### src/rtl/ports_write_arbiter_pkg.sv
// ports_write_arbiter_pkg
//   Shared constants for the two-requester write arbiter that drives the
//   single-bit-write `ports` bank: port geometry, FSM state encoding and
//   owner identifiers.
package ports_write_arbiter_pkg;

    localparam int PORT_COUNT = 8;
    localparam int IDX_W      = 3;

    typedef enum logic [1:0] {
        ST_IDLE  = 2'd0,
        ST_WRITE = 2'd1,
        ST_DONE  = 2'd2
    } state_e;

    localparam logic OWN_A = 1'b0;
    localparam logic OWN_B = 1'b1;

endpackage

### src/rtl/ports_write_arbiter_lsb_encoder8.sv
// lsb_encoder8
//   Combinational lowest-set-bit encoder.
//   vec_i  : PORT_COUNT-bit input vector
//   idx_o  : index of the lowest set bit (0 when vec_i is zero)
//   none_o : 1 when vec_i has no bit set
module lsb_encoder8
    import ports_write_arbiter_pkg::*;
(
    input  logic [PORT_COUNT-1:0] vec_i,
    output logic [IDX_W-1:0]      idx_o,
    output logic                  none_o
);

    always_comb begin
        idx_o  = '0;
        none_o = ~|vec_i;
        // Scan downward so the last hit, the lowest index, wins.
        for (int i = PORT_COUNT - 1; i >= 0; i--) begin
            if (vec_i[i]) idx_o = IDX_W'(i);
        end
    end

endmodule

### src/rtl/ports_write_arbiter.sv
// ports_write_arbiter
//   Shares the single-bit-write `ports` bank between requester A (CPU store
//   path) and requester B (auxiliary master). A request is a data byte and
//   a mask byte; the granted request is serialised into one port-bit write
//   per cycle, lowest masked index first, followed by a one-cycle done pulse.
//   Ports:
//     clk, rst               : clock, synchronous active-high reset
//     a_valid/a_data/a_mask  : requester A request; a_ready = accepted
//     b_valid/b_data/b_mask  : requester B request; b_ready = accepted
//     portWrite/valueWrite/enWrite : write interface into `ports`
//     busy                   : FSM not idle
//     done/done_id           : completion pulse and owner (0 = A, 1 = B)
module ports_write_arbiter
    import ports_write_arbiter_pkg::*;
(
    input  logic                  clk,
    input  logic                  rst,
    input  logic                  a_valid,
    input  logic [PORT_COUNT-1:0] a_data,
    input  logic [PORT_COUNT-1:0] a_mask,
    output logic                  a_ready,
    input  logic                  b_valid,
    input  logic [PORT_COUNT-1:0] b_data,
    input  logic [PORT_COUNT-1:0] b_mask,
    output logic                  b_ready,
    output logic [IDX_W-1:0]      portWrite,
    output logic                  valueWrite,
    output logic                  enWrite,
    output logic                  busy,
    output logic                  done,
    output logic                  done_id
);

    state_e                  state_q, state_d;
    logic [PORT_COUNT-1:0]   data_q;
    logic [PORT_COUNT-1:0]   mask_q;    // working mask, bits cleared as written
    logic                    owner_q;
    logic                    prio_q;    // requester favoured on a tie

    logic                    accept;
    logic [PORT_COUNT-1:0]   mask_in;
    logic [PORT_COUNT-1:0]   data_in;
    logic [IDX_W-1:0]        cur_idx;
    logic                    cur_none;
    logic [PORT_COUNT-1:0]   mask_clr;
    logic [IDX_W-1:0]        rest_idx;
    logic                    rest_none;

    // Bit written this cycle.
    lsb_encoder8 u_cur (
        .vec_i  (mask_q),
        .idx_o  (cur_idx),
        .none_o (cur_none)
    );

    assign mask_clr = mask_q & ~(PORT_COUNT'(1) << cur_idx);

    // Looking at the mask after this write tells us whether it is the last.
    lsb_encoder8 u_rest (
        .vec_i  (mask_clr),
        .idx_o  (rest_idx),
        .none_o (rest_none)
    );

    assign accept  = a_ready | b_ready;
    assign mask_in = b_ready ? b_mask : a_mask;
    assign data_in = b_ready ? b_data : a_data;

    // State register
    always_ff @(posedge clk) begin
        if (rst) state_q <= ST_IDLE;
        else     state_q <= state_d;
    end

    // Next-state logic
    always_comb begin
        state_d = state_q;
        case (state_q)
            ST_IDLE:  if (accept) state_d = (|mask_in) ? ST_WRITE : ST_DONE;
            ST_WRITE: if (rest_none) state_d = ST_DONE;
            ST_DONE:  state_d = ST_IDLE;
            default:  state_d = ST_IDLE;
        endcase
    end

    // Outputs: writes and status come from registered state only; the
    // ready handshake is combinational on the request inputs.
    always_comb begin
        a_ready    = 1'b0;
        b_ready    = 1'b0;
        enWrite    = 1'b0;
        portWrite  = '0;
        valueWrite = 1'b0;
        done       = 1'b0;
        done_id    = 1'b0;
        busy       = (state_q != ST_IDLE);
        case (state_q)
            ST_IDLE: begin
                a_ready = a_valid & (~b_valid | (prio_q == OWN_A));
                b_ready = b_valid & (~a_valid | (prio_q == OWN_B));
            end
            ST_WRITE: begin
                enWrite    = ~cur_none;
                portWrite  = cur_idx;
                valueWrite = data_q[cur_idx];
            end
            ST_DONE: begin
                done    = 1'b1;
                done_id = owner_q;
            end
            default: ;
        endcase
    end

    // Request datapath: latch on accept, retire one mask bit per write.
    always_ff @(posedge clk) begin
        if (rst) begin
            data_q  <= '0;
            mask_q  <= '0;
            owner_q <= OWN_A;
            prio_q  <= OWN_A;
        end else if (accept) begin
            data_q  <= data_in;
            mask_q  <= mask_in;
            owner_q <= b_ready ? OWN_B : OWN_A;
            prio_q  <= b_ready ? OWN_A : OWN_B;
        end else if (state_q == ST_WRITE) begin
            mask_q  <= mask_clr;
        end
    end

    logic unused_ok;
    assign unused_ok = ^rest_idx;

endmodule

### config.mk
export PLATFORM = asap7
export DESIGN_NAME = ports_write_arbiter
export DESIGN_NICKNAME = d
export VERILOG_FILES = /design/src/rtl/ports_write_arbiter_pkg.sv /design/src/rtl/ports_write_arbiter_lsb_encoder8.sv /design/src/rtl/ports_write_arbiter.sv
export SDC_FILE = /design/constraint.sdc
export NUM_CORES = 1
export LEC_CHECK = 0
export ABC_AREA = 1
export BUFFER_PORTS_ARGS = -buffer_cell BUFx4_ASAP7_75t_R
export CORE_ASPECT_RATIO = 1.25
export CORE_UTILIZATION = 55
export CORNER = WC
export DETAILED_ROUTE_END_ITERATION = 10
export PLACE_DENSITY = 0.83
export SYNTH_ARGS = -nofsm -noshare
export SYNTH_HDL_FRONTEND = slang
export SYNTH_SLANG_ARGS = --single-unit
### constraint.sdc
# times in ps, capacitances in fF
create_clock -name clk -period 592 [get_ports clk]
set_clock_uncertainty 20 [all_clocks]
set_input_delay 59.2 -clock clk [delete_from_list [all_inputs] [get_ports clk]]
set_output_delay 59.2 -clock clk [all_outputs]
set_load 2 [all_outputs]
== After elaboration in Yosys (flattened, before gate mapping) ==
Cells that the tools add are included.

* Bits in registers: 20
* Latch bits: 0
* Memory bits (writable): 0
* ROM bits: 0
* Input port bits: 36
* Output and inout bits: 10
* Word-level logic and storage cells: 55
* Memories kept: 0

* $add $sub $neg: 0
* $mul: 0
* Divide/modulo/power cells: 0
* Order comparisons: 1
* Eq/ne operators: 4
* Shift operators: 1
* Mux-type cells: 27
* Bitwise gates (word level): 10
* Reduce and logical (&&, ||, !) cells: 7

{| class="wikitable"
|+ Operator list
! operator !! count
|-
| 8-bit two-way mux || 4
|-
| 3-bit two-way mux || 9
|-
| 8-bit OR reduction || 3
|-
| 1-bit two-way mux || 9
|-
| 8-bit bitwise AND || 1
|-
| 8-bit inverter || 1
|-
| 1-bit by 3-bit left shift with 8-bit output (first input constant) || 1
|-
| 2-bit two-way mux || 3
|-
| 3-bit by 4-bit < comparator with 1-bit output (second input constant) || 1
|-
| 2-bit != test (second input constant) || 2
|-
| 2-bit one-hot mux with 2 select lines || 1
|-
| 2-bit nonzero test || 2
|-
| 1-bit binary-select mux with 3-bit select || 1
|-
| 1-bit inverter || 3
|-
| 1-bit OR || 3
|-
| 1-bit bitwise AND || 2
|-
| 2-bit by 1-bit == test with 1-bit output (second input constant) || 1
|-
| 2-bit == test (second input constant) || 1
|-
| 2-bit logical NOT || 1
|-
| 2-bit AND reduction || 1
|}

== Logic depth before layout (Yosys ltp) ==
Gate-level depths: netlist of run 1.

* Depth in word-level cells: 14
* Mapped depth: 11
* Gate-level depth less buffers: 10

== Hierarchy ==
Synthesis of run 1 repeated with hierarchy kept, for this count alone.

* Cell total of the unflattened synthesis: 245
* Area, all modules: 26.273 µm²

{| class="wikitable"
|+ Modules (own cells, without submodules)
! module !! times used !! cells each !! area an instance (µm²) !! seq. area each (µm²)
|-
| ports_write_arbiter || 1 || 203 || 22.599 || 5.832
|-
| lsb_encoder8 || 2 || 21 || 1.837 || 0.000
|}

== Worst setup path after synthesis of run 1 ==
Ideal clock, no wire load.

* Path kind: register to output
* Start: reg mask_q[7]
* End: out valueWrite
* Data arrival time: 346.6 ps
* Required time: 512.8 ps
* Path slack: 166.2 ps
* Stages on the path, launching flop included: 10
* Path buffers: 0
* Path through: DFFHQNx1 INVx1 AOI21x1 OAI21x1 AOI21x1 NOR2x1 NOR2x1 OA21x2 OAI21x1 NAND2x1

* Longest elaborated chain between the ends: 11

{| class="wikitable"
|+ RTL lines
! element !! line !! text
|-
| start, declared || ports_write_arbiter.sv:36 || <nowiki>logic [PORT_COUNT-1:0] mask_q;</nowiki>
|-
| start signal, assigned || ports_write_arbiter.sv:124 || <nowiki>mask_q <= mask_in;</nowiki>
|-
| start signal, assigned || ports_write_arbiter.sv:128 || <nowiki>mask_q <= mask_clr;</nowiki>
|-
| 3-bit two-way mux (8 in series) || ports_write_arbiter_lsb_encoder8.sv:19 || <nowiki>if (vec_i[i]) idx_o = IDX_W'(i);</nowiki>
|-
| 1-bit binary-select mux with 3-bit select || ports_write_arbiter.sv:105 || <nowiki>valueWrite = data_q[cur_idx];</nowiki>
|-
| 1-bit two-way mux (implied by the code) || ports_write_arbiter.sv:105 ||
|-
| 1-bit two-way mux || ports_write_arbiter.sv:97 || <nowiki>case (state_q)</nowiki>
|-
| end, declared || ports_write_arbiter.sv:27 || <nowiki>output logic valueWrite,</nowiki>
|}

Every way passes these cells. The select of a mux whose other input is x is not followed.

== Worst setup path in the final report of run 1 ==
Same ends and word-level chain as after synthesis.

==> results.yml, run 1 <==
status:
  status: "finished clean"
timing:
  clock.fmax_mhz: 1760
  whs_ps: 8.40
  layout_setup_ws_ps: 22.7
  tightest_slew_ps: 179
  relSlewSlack_pct: 44.1
  finalHoldViolCount: 0
  rsz0062_at_grt: "false"
  setup_tns_ps: 0
  fin_crit_ps: 569
  finalCritPeriodShare_pct: 96.2
  slew_violations: 0
  setup_viol: 0
floorplan:
  core_um2: 42.9
  start_util_pct: 56.1
  num_rows: 27
  die_h_um: 9.39
  die_x_um: 7.92
  die_area_um2: 74.4
  ios: 46
cts:
  postCtsSetupBuffers: 0
  cts_max_level: 1
  clock_sinks: 20
  worstSkewPairLatency_ps: 68
  numCtsBuffers: 3
  cts_buffer_depth: 2
  cts_tree: "done"
  clk_pin_slew_ps: 54
  cts-root-buf: "BUFx2"
worst_hold_path:
  min_path_type: "in -> reg"
worst_setup_path:
  cp_slowest_cell: "DFFHQNx1"
  arrival_ps: 490
  cp-end-kind: "output pin"
  crit_chain: "INVx1, AOI21x1, OAI21x1, AOI21x1, NOR2x1, NOR2x1, OA21x2, OAI21x1, NAND2x1, BUFx4"
  worstPathMaxFanout: 6
  cp.buffers_inverters: 2
  slowest_delay_ps: 109
  start_kind: "register"
  r2r_slack_ps: 132
  cp_top_family: "compound AO/OA/AOI/OAI gates"
  critPathKind: "reg -> out"
  timing.critical_path.required_ps: 513
drt:
  top_layer_used: "M5"
  route.m3.wl_um: 209
  drt-total-wl_um: 433
  drc: 0
  drt_iter0_drc: 26
  dr.pass1.iters: 2
  wl_per_cell_um: 1.38
  antenna_left: 0
  vias: 1810
  vias_per_cell: 5.76
  drt-m2-wl_um: 153
  m4WireLength_um: 39
power:
  irDropWorstVdd_v: 0.00309
  p_leak_nw: 361
  powerDensity_mw_per_mm2: 4930
synthesis:
  synth.most_common_cell: "INVx1"
  synth.area.top_cells: "DFFHQNx1 24%, OA21x2 11%, NOR2x1 11%"
  ys_types: 25
  yosysSeqAreaShare_pct: 24.2
  synth_nets: 252
  synthFlopType: "DFFHQNx1"
  synth_warnings: 1
  syn_avg_cell_area_um2: 0.111
  yosysTopAreaCell: "DFFHQNx1"
  ys_top_cells_by_count: "36 x INVx1, 30 x NOR2x1, 27 x OA21x2"
  async_flop_share_pct: 0
  post-synth-top-area-fraction_pct: 24.2
  synth_area_um2: 24.1
  ys_ff_latch: 20
  synth_cells: 216
placement:
  io_buffers: 45
  place_inst: 309
  gp_congestion: 0.501
  dp_slack_ps: 108
  hpwl_um: 380
global_routing:
  grt_use_total_pct: 7.85
  grt.overflow.total: 0
  grt_pass1_wl_um: 743
  grt_max_degree: 19
  grt_pass1_vias: 1784
final_layout:
  fillers: 269
  num_antenna_cells: 0
  fin_cells: 314
  final_nets: 297
  area_growth_pct: 23.8
  drive_gt1_share_pct: 38.8
job:
  drv_cap: 0
cell families after synthesis:
kind of cell,count (synthesis),synth area share [%]
AOI/OAI and AO/OA,81,36.3
and+or+nand+nor,65,26.8
buffers and inverters,49,12.1
DFF,20,24.2
adders and majority gates,1,0.545
power by group:
group | internal (mW) | switching, mW | leakage, nW
Clock | 0.00647 | 0.00956 | 4.71
Sequential | 0.0400 | 0.00522 | 55.0
Combinational | 0.0388 | 0.0465 | 301
metrics by stage:
step                      instance area, um2  util, %  power (mW)
after floorplan                         24.1        -       0.120
after global placement                  29.4     68.4       0.132
after detailed placement                29.4     68.4       0.133
after global routing                    29.8     69.4       0.153
final                                   29.8     69.4       0.147
after CTS                               29.8     69.4       0.148
tightest hold or removal path: cells and delay by family:
family | cells | cell delay (ps)
AO/OA/AOI/OAI | 1 | 14
buffers and inverters | 2 | 52
cells in the final DEF (no fill, tap or decap):
master     n
AND2x2     6
AND2x4     4
AND3x1     8
AO21x1    14
AO22x1     6
AO32x1     2
AOI21x1   10
BUFx2      6
BUFx4     45
BUFx4f     1
DFFHQNx1  20
INVx1     36
INVx2      3
INVx3      1
INVx4      1
MAJx2      1
NAND2x1    9
NAND2x2    3
NAND3x1    3
NOR2x1    30
NOR2x2     1
NOR3x1     1
OA211x2    2
OA21x2    27
OAI21x1   20
registers in the layout (all words and copies together), names as in the netlist:
name	cells
prio_q	1
mask_q	8
data_q	8
state_q	2
owner_q	1
path summary, 6_finish.rpt:
check	from	end	cells after the start
max reg2reg	prio_q	mask_q[7]	7
min	rst	state_q[0]	3
min reg2reg	owner_q	owner_q	2
max	mask_q[7]	valueWrite	10
layout make-up:
cell class / instances / area [um2] / share of cell area [%]
multi-input cells: 147 / 15.3 / 51.4
flip-flops and latches: 20 / 5.83 / 19.6
repair buffers: 48 / 4.81 / 16.2
inverters: 41 / 1.91 / 6.42
well taps: 54 / 1.57 / 5.29
clock buffers: 4 / 0.335 / 1.13
routing by layer:
layer	vias up	GRT usage, %
M4	25	3.43
M2	907	15.3
M5	0	4.00
M6	0	0
M3	86	15.6
M7	-	0
M1	792	-
repair_timing:
action,CTS,global route
resized for setup,0,0
hold buffers,1,0
hold endpoints to repair,1,0
No activity file was read; power rests on OpenSTA's default activity.
==> run 2: changes to the inputs <==
--- a/config.mk
+++ b/config.mk
@@ -12,6 +12,7 @@
 export CORNER = WC
 export DETAILED_ROUTE_END_ITERATION = 10
 export PLACE_DENSITY = 0.83
+export REMOVE_ABC_BUFFERS = 1
 export SYNTH_ARGS = -nofsm -noshare
 export SYNTH_HDL_FRONTEND = slang
 export SYNTH_SLANG_ARGS = --single-unit
==> run 2 against run 1 <==
  * Final area is 0.39% lower
  * Critical path type unchanged
  * Fmax is 0.70% higher
  * Cell count is 0.32% lower
  * Critical endpoint unchanged
  * Clock power is 6% lower
==> results.yml, run 2 (same netlist as run 1, synthesis figures left out) <==
placement:
  dp_slack_ps: 107
  gp_congestion: 0.509
  hpwl_um: 359
  place_inst: 308
  io_buffers: 45
cts:
  clock_sinks: 20
  cts-root-buf: "BUFx2"
  cts_tree: "done"
  worstSkewPairLatency_ps: 70
  cts_max_level: 1
  cts_buffer_depth: 2
  clk_pin_slew_ps: 57
  postCtsSetupBuffers: 0
  numCtsBuffers: 3
worst_setup_path:
  slowest_delay_ps: 110
  critPathKind: "reg -> out"
  cp_top_family: "compound AO/OA/AOI/OAI gates"
  cp-end-kind: "output pin"
  worstRegToRegCells: 7
  worstPathMaxFanout: 6
  r2r_end: "mask_q[1]"
  cp_slowest_cell: "DFFHQNx1"
  reg2reg_from: "state_q[0]"
  cp.buffers_inverters: 2
  crit_path_start: "mask_q[7]"
  r2r_slack_ps: 99
  start_kind: "register"
  crit_chain: "INVx1, AOI21x1, OAI21x1, AOI21x1, NOR2x1, NOR2x1, OA21x2, OAI21x1, NAND2x1, BUFx4"
  timing.critical_path.required_ps: 513
  arrival_ps: 486
drt:
  dr.pass1.iters: 3
  drc: 0
  wl_per_cell_um: 1.34
  vias_per_cell: 5.91
  drt-total-wl_um: 418
  vias: 1849
  drt_iter0_drc: 40
  antenna_left: 0
worst_hold_path:
  min_path_type: "in -> reg"
  holdCritStartpoint: "rst"
  min_path_cells: 3
  min_to: "state_q[0]"
power:
  netSwitchingFraction_pct: 42.6
  p_leak_nw: 359
  pwr-share-clk_pct: 10.3
  combPwrFrac_pct: 58.5
  cellInternalPower_mw: 0.0831
  irDropWorstVdd_v: 0.00264
  switchingPower_mw: 0.0618
  p_seq_share_pct: 31.2
  powerDensity_mw_per_mm2: 4900
global_routing:
  grt_max_degree: 20
  grt_pass1_wl_um: 718
  grt.overflow.total: 0
  grt_pass1_vias: 1804
  grt_use_total_pct: 7.54
floorplan:
  core_um2: 42.9
  die_h_um: 9.39
  ios: 46
  num_rows: 27
  start_util_pct: 56.1
  die_x_um: 7.92
  die_area_um2: 74.4
timing:
  rsz0062_at_grt: "false"
  slew_violations: 0
  clock.fmax_mhz: 1770
  tightest_slew_ps: 184
  layout_setup_ws_ps: 26.6
  finalHoldViolCount: 0
  setup_viol: 0
  setup_tns_ps: 0
  fin_crit_ps: 565
  relSlewSlack_pct: 42.6
  finalCritPeriodShare_pct: 95.5
final_layout:
  drive_gt1_share_pct: 38.6
  num_antenna_cells: 0
  largestRegisters: "data_q x8, mask_q x8, state_q x2"
  postLayoutCoreUtil_pct: 69.1
  area_growth_pct: 23.3
  layout_commonest_cell: "BUFx4"
  final_nets: 296
  final_cell_mix: "45 x BUFx4, 36 x INVx1, 30 x NOR2x1"
  fin_cells: 313
status:
  status: "finished clean"
job:
  drv_cap: 0
==> run 2: cell count changes in the layout (fill, tap and decap cells not counted), sizes merged <==
cell | before | now
INV | 41 | 42
BUF | 52 | 50
==> run 2: repair_timing <==
item | in CTS | in global routing
endpoints found under the hold margin | 1 | 0
hold buffers | 1 | 0
gates resized for setup | 0 | 0
setup endpoints to repair | 0 | 0
==> run 2: metrics by stage <==
| step | total power, mW | hold WS, ps | instance area, um2 |
|---|---|---|---|
| after floorplan | 0.115 | 30.5 | 23.1 |
| after global placement | 0.132 | 68.2 | 29.3 |
| after detailed placement | 0.132 | 68.5 | 29.3 |
| after CTS | 0.146 | 4.14 | 29.7 |
| after global routing | 0.151 | 2.18 | 29.7 |
| final | 0.145 | 4.55 | 29.7 |
==> run 2: per-layer routing <==
layer	global-route usage [%]	wire length [um]
M2	16.3	161
M3	13.8	189
M4	3.25	43
M5	3.83	24
M6	0	0
M7	0	0
==> run 2: how the worst max path moves through the flow <==
stage | endpoint | depth (start not counted)
detailed placement | mask_q[5] | 7
global route | valueWrite | 10
finish | valueWrite | 10
global placement | mask_q[4] | 7
floorplan | mask_q[3] | 7
CTS | valueWrite | 10
==> run 2: worst reg2reg max path, delay by kind of cell (launching register included) <==
kind | cells | stage delay (ps)
simple gates | 4 | 243
flops | 1 | 108
compound gates | 2 | 91
buf+inv | 1 | 33
==> run 2: final cells by class <==
class,count,area [um2]
tap,54,1.57
clock buffer,3,0.219
clock inverter,1,0.0729
fill,234,13.3
inverter,41,1.91
sequential,20,5.83
timing repair buffer,47,4.74
multi-input combinational,147,15.3
==> run 2: power groups by stage <==
stage | Combinational [mW] | Sequential (mW) | Clock [mW]
3_5_place_dp | 0.0851 | 0.0468 | 0
4_1_cts | 0.0854 | 0.0454 | 0.0149
2_1_floorplan | 0.0693 | 0.0461 | 0
6_report | 0.0851 | 0.0453 | 0.0150
3_3_place_gp | 0.0849 | 0.0467 | 0
5_1_grt | 0.0894 | 0.0458 | 0.0159
==> run 3: changes to the inputs <==
--- a/config.mk
+++ b/config.mk
@@ -8,10 +8,10 @@
 export ABC_AREA = 1
 export BUFFER_PORTS_ARGS = -buffer_cell BUFx4_ASAP7_75t_R
 export CORE_ASPECT_RATIO = 1.25
-export CORE_UTILIZATION = 55
+export CORE_UTILIZATION = 54
 export CORNER = WC
 export DETAILED_ROUTE_END_ITERATION = 10
-export PLACE_DENSITY = 0.83
+export PLACE_DENSITY = 0.82
 export REMOVE_ABC_BUFFERS = 1
 export SYNTH_ARGS = -nofsm -noshare
 export SYNTH_HDL_FRONTEND = slang
==> constraint.sdc (replaced) <==
# times in ps, capacitances in fF
create_clock -name clk -period 645 [get_ports clk]
set_clock_uncertainty 20 [all_clocks]
set_input_delay 64.5 -clock clk [delete_from_list [all_inputs] [get_ports clk]]
set_output_delay 64.5 -clock clk [all_outputs]
set_load 2 [all_outputs]
==> run 3 against run 2 <==
  * Die area up 1.4%
  * Final area about the same
  * Clock power fell by 6%
  * Total power is 8.1% lower
  * Sequential power is 7.9% lower
  * Utilization is 0.70 points lower
  * First-iteration DRC count is 48% lower
  * Routed wire length fell by 0.24%
  * Clock-buffer cell count is 1 higher
  * Combinational power fell by 8.6%
  * Cell count decreased by 0.32%
  * Global-route usage fell by 0.090 points
  * Critical path type unchanged
  * Largest cell class unchanged
  * Largest power group unchanged
==> results.yml, run 3 (same netlist as run 1, synthesis figures left out) <==
worst_setup_path:
  cp-end-kind: "output pin"
  slowest_delay_ps: 109
  worstRegToRegCells: 7
  crit_chain: "INVx1, AOI21x1, OAI21x1, AOI21x1, NOR2x1, NOR2x1, OA21x2, OAI21x1, NAND2x1, BUFx4"
  cp_slowest_cell: "DFFHQNx1"
  worstPathMaxFanout: 6
  start_kind: "register"
  arrival_ps: 486
  r2r_slack_ps: 145
  reg2reg_from: "prio_q"
  critPathKind: "reg -> out"
  timing.critical_path.required_ps: 561
  r2r_end: "mask_q[1]"
timing:
  setup_tns_ps: 0
  setup_viol: 0
  slew_violations: 0
  fin_crit_ps: 570
  finalCritPeriodShare_pct: 88.4
  clock.fmax_mhz: 1750
  whs_ps: 13.3
  relSlewSlack_pct: 44.8
  finalHoldViolCount: 0
  tightest_slew_ps: 177
  rsz0062_at_grt: "false"
drt:
  drt-m2-wl_um: 160
  dr.pass1.iters: 4
  m4WireLength_um: 34
  wl_per_cell_um: 1.34
  drc: 0
  vias_per_cell: 5.61
  antenna_left: 0
  drt-total-wl_um: 417
  drt_iter0_drc: 21
  vias: 1749
  route.m3.wl_um: 206
worst_hold_path:
  min_path_type: "in -> reg"
  min_to: "state_q[0]"
  min_path_cells: 3
  holdCritStartpoint: "rst"
final_layout:
  largestRegisters: "data_q x8, mask_q x8, state_q x2"
  area_growth_pct: 23.2
  fillers: 248
  multi_input_comb_area_um2: 15.3
  num_antenna_cells: 0
  drive_gt1_share_pct: 38.4
  layout_commonest_cell: "BUFx4"
  final_cell_mix: "45 x BUFx4, 36 x INVx1, 30 x NOR2x1"
  regArea_um2: 5.83
  final_nets: 295
floorplan:
  ios: 46
  core_um2: 43.3
  die_x_um: 7.97
  die_area_um2: 75.4
  num_rows: 27
  start_util_pct: 55.6
  die_h_um: 9.46
cts:
  clock_sinks: 20
  worstSkewPairLatency_ps: 67
  postCtsSetupBuffers: 0
  clk_pin_slew_ps: 51
  cts_resized: 0
  cts_max_level: 1
  ctsHoldBuffers: 1
  cts-root-buf: "BUFx2"
  cts_buffer_depth: 2
  cts_tree: "done"
  numCtsBuffers: 3
global_routing:
  grt_max_degree: 20
  grt.overflow.total: 0
  grt_use_total_pct: 7.45
  grt_pass1_wl_um: 725
  grt_pass1_vias: 1735
status:
  status: "finished clean"
placement:
  gp_congestion: 0.509
  io_buffers: 45
  hpwl_um: 375
job:
  drv_cap: 0
power:
  total_power_mw: 0.134
  irDropWorstVdd_v: 0.00108
  powerDensity_mw_per_mm2: 4510
  p_leak_nw: 358
-- run 3: routing by layer --
layer	up-vias	share of wire (%)	global-route usage [%]
M1	788	-	-
M5	0	3.8	2.65
M2	872	38	16.1
M7	-	0	0
M4	21	8.2	2.48
M3	68	49	15.1
M6	0	0	0
-- run 3: worst max-delay path by stage --
stage               startpoint    endpoint  slack [ps]  depth (start not counted)
finish               mask_q[7]  valueWrite          75                         10
global route         mask_q[7]  valueWrite          54                         10
CTS                  mask_q[7]  valueWrite          73                         10
detailed placement     b_valid   mask_q[1]         126                          9
global placement       b_valid   mask_q[5]         131                          9
floorplan               prio_q   mask_q[3]         182                          7
-- run 3: report_power, final --
group	total [mW]	internal [mW]	switching, mW
sequential	0.0417	0.0367	0.00497
combinational	0.0778	0.0352	0.0423
clock	0.0141	0.00594	0.00819
-- run 3: worst max-delay path, delay by kind of cell (launching register included) --
kind	cells	cell delay, ps
buffers and inverters	2	85
flip-flops	1	109
AND/OR/NAND/NOR	3	93
AO/OA/AOI/OAI	5	130
-- run 3: cell type report --
| class | count | area share (%) |
|---|---|---|
| Clock buffer | 4 | 1.13 |
| Inverter | 41 | 6.45 |
| Multi-Input combinational cell | 147 | 51.7 |
| Sequential cell | 20 | 19.7 |
| Tap cell | 54 | 5.31 |
| Timing Repair Buffer | 46 | 15.7 |
-- run 3: per-stage QoR --
| stage | instance area (um2) | setup WS, ps | utilization, % | instances |
|---|---|---|---|---|
| 4_1_cts | 29.6 | 73.1 | 68.4 | 312 |
| 2_1_floorplan | 23.1 | 182 | - | 208 |
| 3_3_place_gp | 29.2 | 131 | 67.5 | 307 |
| 5_1_grt | 29.6 | 54.4 | 68.4 | 312 |
| 6_report | 29.6 | 74.8 | 68.4 | 312 |
| 3_5_place_dp | 29.2 | 126 | 67.5 | 307 |
